### config.mk
export PLATFORM = asap7
export DESIGN_NAME = ibr128_ctr_seq
export DESIGN_NICKNAME = d
export VERILOG_FILES = /design/src/rtl/ibr128_ctr_seq.sv
export SDC_FILE = /design/constraint.sdc
export NUM_CORES = 1
export LEC_CHECK = 0
export BUFFER_PORTS_ARGS = -buffer_cell BUFx2_ASAP7_75t_R
export CAP_MARGIN = 25
export CORE_UTILIZATION = 51
export CORNER = BC
export DETAILED_ROUTE_END_ITERATION = 6
export PLACE_DENSITY = 0.81
export SETUP_SLACK_MARGIN = 50.0
export SLEW_MARGIN = 20
export SYNTH_ARGS = -nofsm -noshare
export SYNTH_HDL_FRONTEND = slang
export SYNTH_SLANG_ARGS = --single-unit
### constraint.sdc
# times in ps, capacitances in fF
create_clock -name Clk -period 320 [get_ports Clk]
set_clock_uncertainty 15 [all_clocks]
set_input_delay 32 -clock Clk [delete_from_list [all_inputs] [get_ports Clk]]
set_output_delay 32 -clock Clk [all_outputs]
set_load 1 [all_outputs]
### src/rtl/ibr128_ctr_seq.sv
// Counter-block sequencer for IBR128 CTR mode: feeds (IV, index) to an external
// ripple-carry pipelined adder and hands each settled sum to the cipher core.
module ibr128_ctr_seq #(
  parameter int LAT   = 4,
  parameter int IDX_W = 32
) (
  input  logic             Clk,
  input  logic             Rst,
  input  logic             Start,
  input  logic [63:0]      Iv,
  input  logic [IDX_W-1:0] NumBlocks,
  output logic [63:0]      AddA,
  output logic [63:0]      AddB,
  output logic             AddEn,
  input  logic [63:0]      AddS,
  output logic             OutValid,
  input  logic             OutReady,
  output logic [63:0]      OutCtr,
  output logic             Busy,
  output logic             Done
);

  localparam int CW = (LAT > 1) ? $clog2(LAT) : 1;

  localparam logic [1:0] S_IDLE    = 2'd0;
  localparam logic [1:0] S_SETTLE  = 2'd1;
  localparam logic [1:0] S_PRESENT = 2'd2;
  localparam logic [1:0] S_FIN     = 2'd3;

  logic [1:0]       state;
  logic [IDX_W-1:0] idx;
  logic [IDX_W-1:0] remaining;
  logic [CW-1:0]    settle_cnt;

  always_ff @(posedge Clk or posedge Rst) begin
    if (Rst) begin
      state      <= S_IDLE;
      AddA       <= '0;
      idx        <= '0;
      remaining  <= '0;
      settle_cnt <= '0;
    end else begin
      case (state)
        S_IDLE: begin
          if (Start) begin
            AddA       <= Iv;
            idx        <= '0;
            remaining  <= NumBlocks;
            settle_cnt <= '0;
            state      <= (NumBlocks != '0) ? S_SETTLE : S_FIN;
          end
        end
        // Operands stay frozen while the adder ripples carries across its stages
        S_SETTLE: begin
          if (settle_cnt == CW'(LAT - 1)) begin
            settle_cnt <= '0;
            state      <= S_PRESENT;
          end else begin
            settle_cnt <= settle_cnt + 1'b1;
          end
        end
        S_PRESENT: begin
          if (OutReady) begin
            remaining <= remaining - 1'b1;
            if (remaining == IDX_W'(1)) begin
              state <= S_FIN;
            end else begin
              idx   <= idx + 1'b1;
              state <= S_SETTLE;
            end
          end
        end
        S_FIN:   state <= S_IDLE;
        default: state <= S_IDLE;
      endcase
    end
  end

  // AddEn low in PRESENT freezes the adder, which keeps OutCtr bit-stable during stalls
  assign AddB     = 64'(idx);
  assign AddEn    = (state == S_SETTLE);
  assign OutValid = (state == S_PRESENT);
  assign OutCtr   = OutValid ? AddS : 64'd0;
  assign Busy     = (state != S_IDLE);
  assign Done     = (state == S_FIN);

endmodule

==> out/metrics.yaml, run 1 <==
synth-warning-count: 1
final_nets: 1733
powerDensity_mw_per_mm2: 21900
core_um2: 232
regArea_um2: 50.0
startpoint_type: "flop"
routedWlPerCell_um: 2.24
async_flop_share_pct: 100
rows: 56
avgSynthCellArea_um2: 0.132
gp_congestion: 0.574
htreeDepth: 4
hold_path_class: "in -> reg"
grt_pass1_vias: 11000
outcome: "finished clean"
fin_crit_ps: 274
grt_max_degree: 58
die-area_um2: 302
yosysSeqAreaShare_pct: 41.5
antenna_cells: 0
cap_violations: 0
synthToLayoutAreaGrowth_pct: 41.8
num_vias: 12100
clock_sinks: 132
fp.dieH_um: 17.4
grt_pass1_wl_mm: 5.73
post-route-period-util_pct: 85.5
fmaxAchievable_mhz: 3650
hold_ws_ps: 1.38
ys.flop_type: "DFFASRHQNx1"
final_common_cell: "BUFx2"
leakage_uw: 0.0921
final_cell_mix: "BUFx2 (540), INVx1 (136), DFFASRHQNx1 (132), TIEHIx1 (132), AND3x1 (88)"
drt_iter0_drc: 271
insertion_delay_ps: 64
cts_buffer_depth: 2
ios: 360
port_buffers: 327
reg2reg_depth: 5
post_drt_via_cell_ratio: 7.13
initial_core_util_pct: 52.0
crit_fanout: 57
cts_tree: "built"
drive_above_1_share_pct: 51.4
end_kind: "output port"
drt_pass1_iterations: 4
required_ps: 273
synth-seq-cells: 132
route.detailed.drc: 0
postRouteAntennaNets: 0
path_clk_slew_ps: 13
postSynthCellCount: 916
path_class: "reg -> out"
setup_tns_ps: 0
dpl.hpwl_mm: 2.53
final_util_pct: 73.7
finalWirelength_mm: 3.80
cts_root_buffer: "BUFx4"
syn_area_um2: 120
multi_input_area_um2: 56.7
hold_depth: 5
crit_arrival_ps: 227
grt_setup_unrepaired: "no"
die_width_um: 17.4
worstMarginPinSlew_ps: 170
fill_cells: 1061
drv_slew: 0
synth_cell_types: 38
cts_buffers: 17
setup-violations-final: 0
vdd_ir_drop_max_uv: 8800
overflow: 0
finalHoldViolCount: 0
grt_usage_pct: 14.7
slew_headroom_pct: 47.0
[synthesized netlist by cell type, types with 16 or more instances]
| cell type | n | area [um^2] |
|---|---|---|
| BUFx2 | 91 | 6.63 |
| DFFASRHQNx1 | 132 | 50.0 |
| NAND2x1 | 20 | 1.75 |
| OR3x1 | 24 | 2.10 |
| AND4x1 | 24 | 2.45 |
| INVx1 | 139 | 6.08 |
| OA21x2 | 87 | 8.88 |
| AO21x1 | 19 | 1.66 |
| OR4x1 | 27 | 2.76 |
| AND3x1 | 89 | 7.79 |
| AND5x1 | 20 | 2.33 |
| NOR2x1 | 16 | 1.40 |
| OAI21x1 | 20 | 2.33 |
| OR2x2 | 72 | 6.30 |
[metrics by stage]
| step | total power, uW | setup slack (ps) | instances | area [um^2] |
|---|---|---|---|---|
| 3_3_place_gp | 2900 | 29.3 | 1438 | 149 |
| 4_1_cts | 3680 | 50.8 | 1688 | 170 |
| 6_report | 3740 | 46.4 | 1693 | 171 |
| 5_1_grt | 3840 | 50.4 | 1693 | 171 |
| 3_5_place_dp | 2920 | 22.2 | 1438 | 149 |
| 2_1_floorplan | 2490 | 59.8 | 1078 | 128 |
[area by class of cell]
| class | instances | area share, % |
|---|---|---|
| Clock inverter | 13 | 0.811 |
| Tap cell | 112 | 1.91 |
| Sequential cell | 132 | 29.3 |
| Clock buffer | 18 | 2.11 |
| Inverter | 139 | 3.59 |
| Timing Repair Buffer | 572 | 24.9 |
| Multi-Input combinational cell | 543 | 33.2 |
| Tie cell | 164 | 4.20 |
[report_power, final]
group	switching (uW)	internal [uW]	leakage, uW
Combinational	994	967	0.0722
Sequential	194	953	0.0156
Clock	290	343	0.00433
[logic make-up (layout without fill, tap and decap cells)]
family | count (synthesis) | count (layout) | share of synthesized area [%]
other | 2 | 164 | 0.0726
buffers and inverters | 239 | 742 | 11.5
flip-flops | 132 | 132 | 41.5
AND/OR/NAND/NOR | 338 | 338 | 27.0
AO/OA/AOI/OAI | 205 | 205 | 19.9
[final timing paths]
check | slack (ps) | end | from
max | 46 | OutCtr[28] | state[1]
min | 1 | AddA[56] | Iv[56]
max reg2reg | 55 | remaining[28] | remaining[0]
min reg2reg | 27 | remaining[31] | remaining[31]
max in group asynchronous | 183 | remaining[3] | Rst
min in group asynchronous | 7 | AddA[15] | Rst
[worst max-delay path, cell delays in order (launching register included)]
cell and delay [ps]:
DFFASRHQNx1 48, INVx2 18, BUFx6f 21, AND3x1 29
BUFx2 15
[state kept, by name (all words and copies together) (netlist names)]
name        count
idx            32
settle_cnt      2
remaining      32
state           2
AddA           64
[per-layer routing]
layer	wire length (um)	track usage (%)	up-vias	share of wire [%]
M6	0	0	0	0
M4	625	5.62	268	16
M2	1130	32.3	6198	30
M7	0	0	-	0
M1	-	-	4290	-
M3	1830	29.7	1308	48
M5	208	4.40	0	5.5
[timing repair]
action,in CTS,in global routing
setup buffers,8,3
endpoints found under the setup margin,111,69
hold endpoints to repair,148,3
pin swaps,1,0
hold buffers,211,2
gates cloned,0,0
gates resized for setup,10,6
(Power assumes the default switching activity.)
==> inputs of run 2 (changes only) <==
Settings changed: REMOVE_ABC_BUFFERS set to 1.
==> run 2 against run 1 <==
Utilization about the same. Sequential power about the same. Via count decreased by 1.9%. Critical endpoint is now OutCtr[0]. Worst setup slack improved by 4.7 ps. Global-route usage decreased by 0.41 points. Cell area about the same. Critical path depth unchanged. Flip-flop and latch count unchanged. Sequential share of layout area about the same.
==> out/metrics.yaml, run 2 (synthesis results as in run 1) <==
outcome: "finished clean"
combPwrFrac_pct: 51.8
required_ps: 273
postRouteAntennaNets: 0
rows: 56
grt_pass1_wl_mm: 5.60
finalHoldViolCount: 0
fin_crit_ps: 269
crit_path_top_delay_cell: "DFFASRHQNx1"
powerDensity_mw_per_mm2: 21900
final_util_pct: 73.7
grt_max_degree: 86
pwr-share-clk_pct: 17.6
drt_pass1_iterations: 4
intPower_uw: 2280
setup-violations-final: 0
grt_usage_pct: 14.2
largest_registers: "AddA (64), idx (32), remaining (32)"
cts_buffers: 17
sw_frac_of_total_pct: 39.0
insertion_delay_ps: 62
cts_buffer_depth: 2
totalPowerFinal_uw: 3740
port_buffers: 327
antenna_cells: 0
route.detailed.drc: 0
grt_pass1_vias: 10800
die-area_um2: 302
die_width_um: 17.4
path_class: "reg -> out"
drive_above_1_share_pct: 51.1
seqPwrFrac_pct: 30.6
synthToLayoutAreaGrowth_pct: 41.8
cp.buffers_inverters: 3
drv_slew: 0
fp.dieH_um: 17.4
cap_violations: 0
r2r_slack_ps: 53
post_drt_via_cell_ratio: 7.02
crit_family: "buffers and inverters"
fin_area_um2: 171
clock_sinks: 132
crit_arrival_ps: 222
worstMarginPinSlew_ps: 111
worstPathCellList: "BUFx3 > BUFx12f > AND3x1 > BUFx2"
placed_cell_area_um2: 149
overflow: 0
grt_setup_unrepaired: "no"
drt_iter0_drc: 294
finalWirelength_mm: 3.63
path_clk_slew_ps: 13
gp_congestion: 0.663
switchingPower_uw: 1460
end_kind: "output port"
core_um2: 232
post-route-period-util_pct: 84.0
crit_fanout: 82
leakage_uw: 0.0919
initial_core_util_pct: 52.0
vdd_ir_drop_max_uv: 7830
final_common_cell: "BUFx2"
hold_path_class: "in -> reg"
dpl.hpwl_mm: 2.43
cts_tree: "built"
final_nets: 1725
htreeDepth: 4
regArea_um2: 50.0
largest-register: "AddA"
slew_headroom_pct: 65.3
num_vias: 11800
fill_cells: 1076
largest_reg_flops: 64
slowest_delay_ps: 46
fmaxAchievable_mhz: 3720
ios: 360
startpoint_type: "flop"
cts_root_buffer: "BUFx4"
routedWlPerCell_um: 2.15
multi_input_area_um2: 56.8
final_cell_mix: "BUFx2 (542), INVx1 (136), DFFASRHQNx1 (132), TIEHIx1 (132), AND3x1 (88)"
run 2: cell count changes in the layout (fill, tap and decap cells not counted), sizes merged:
cell  delta
INV      -1
BUF      -6
run 2: timing repair:
action                     in CTS  in global routing
hold endpoints to repair      142                  4
hold buffers                  210                  4
setup endpoints to repair      66                 80
pin swaps                       0                 17
resized for setup               8                 15
setup buffers                   4                  1
run 2: layout make-up:
cell class / instances / share of cell area [%]
multi-input combinational: 543 / 33.3
sequential: 132 / 29.3
timing repair buffer: 564 / 24.7
tie: 164 / 4.20
inverter: 139 / 3.59
clock buffer: 20 / 2.29
tap: 112 / 1.91
clock inverter: 12 / 0.794
run 2: metal layers:
metal	part of all wire [%]	track usage, %	wire length, um	vias up
M1	-	-	-	4274
M2	32	32.3	1170	6226
M3	47	27.5	1710	1200
M4	17	7.30	633	135
M5	3.0	3.11	110	0
M6	0	0	0	0
M7	0	0	0	-
run 2: worst paths after layout:
check,from,end,cells after the start
max in group asynchronous,Rst,idx[13],5
worst min register to register,settle_cnt[1],settle_cnt[1],1
worst max-delay path,state[0],OutCtr[0],4
min in group asynchronous,Rst,AddA[33],4
worst min-delay path,NumBlocks[26],remaining[26],5
worst max register to register,idx[4],idx[24],5
run 2: power by group through the flow:
stage | clock, uW | sequential [uW] | combinational, uW
after global routing | 682 | 1160 | 2010
final | 657 | 1150 | 1940
after global placement | 0 | 1160 | 1720
after CTS | 659 | 1140 | 1880
after detailed placement | 0 | 1160 | 1740
after floorplan | 0 | 1210 | 1250
run 2: metrics by stage:
stage                     cells  hold WS (ps)  setup TNS, ps  worst slack, ps
after global routing       1686        0.0856              0             50.5
after floorplan             978          19.2         -30554             -254
after CTS                  1681         0.266              0             50.5
after detailed placement   1435          25.4              0             53.7
after global placement     1435          25.0              0             58.1
final                      1686          1.72              0             51.0
run 2: worst register-to-register path: cells and delay by family, from the launching register on:
| family | cells | stage delay [ps] |
|---|---|---|
| AO/OA/AOI/OAI | 1 | 28 |
| flip-flops | 1 | 54 |
| AND/OR/NAND/NOR | 4 | 164 |
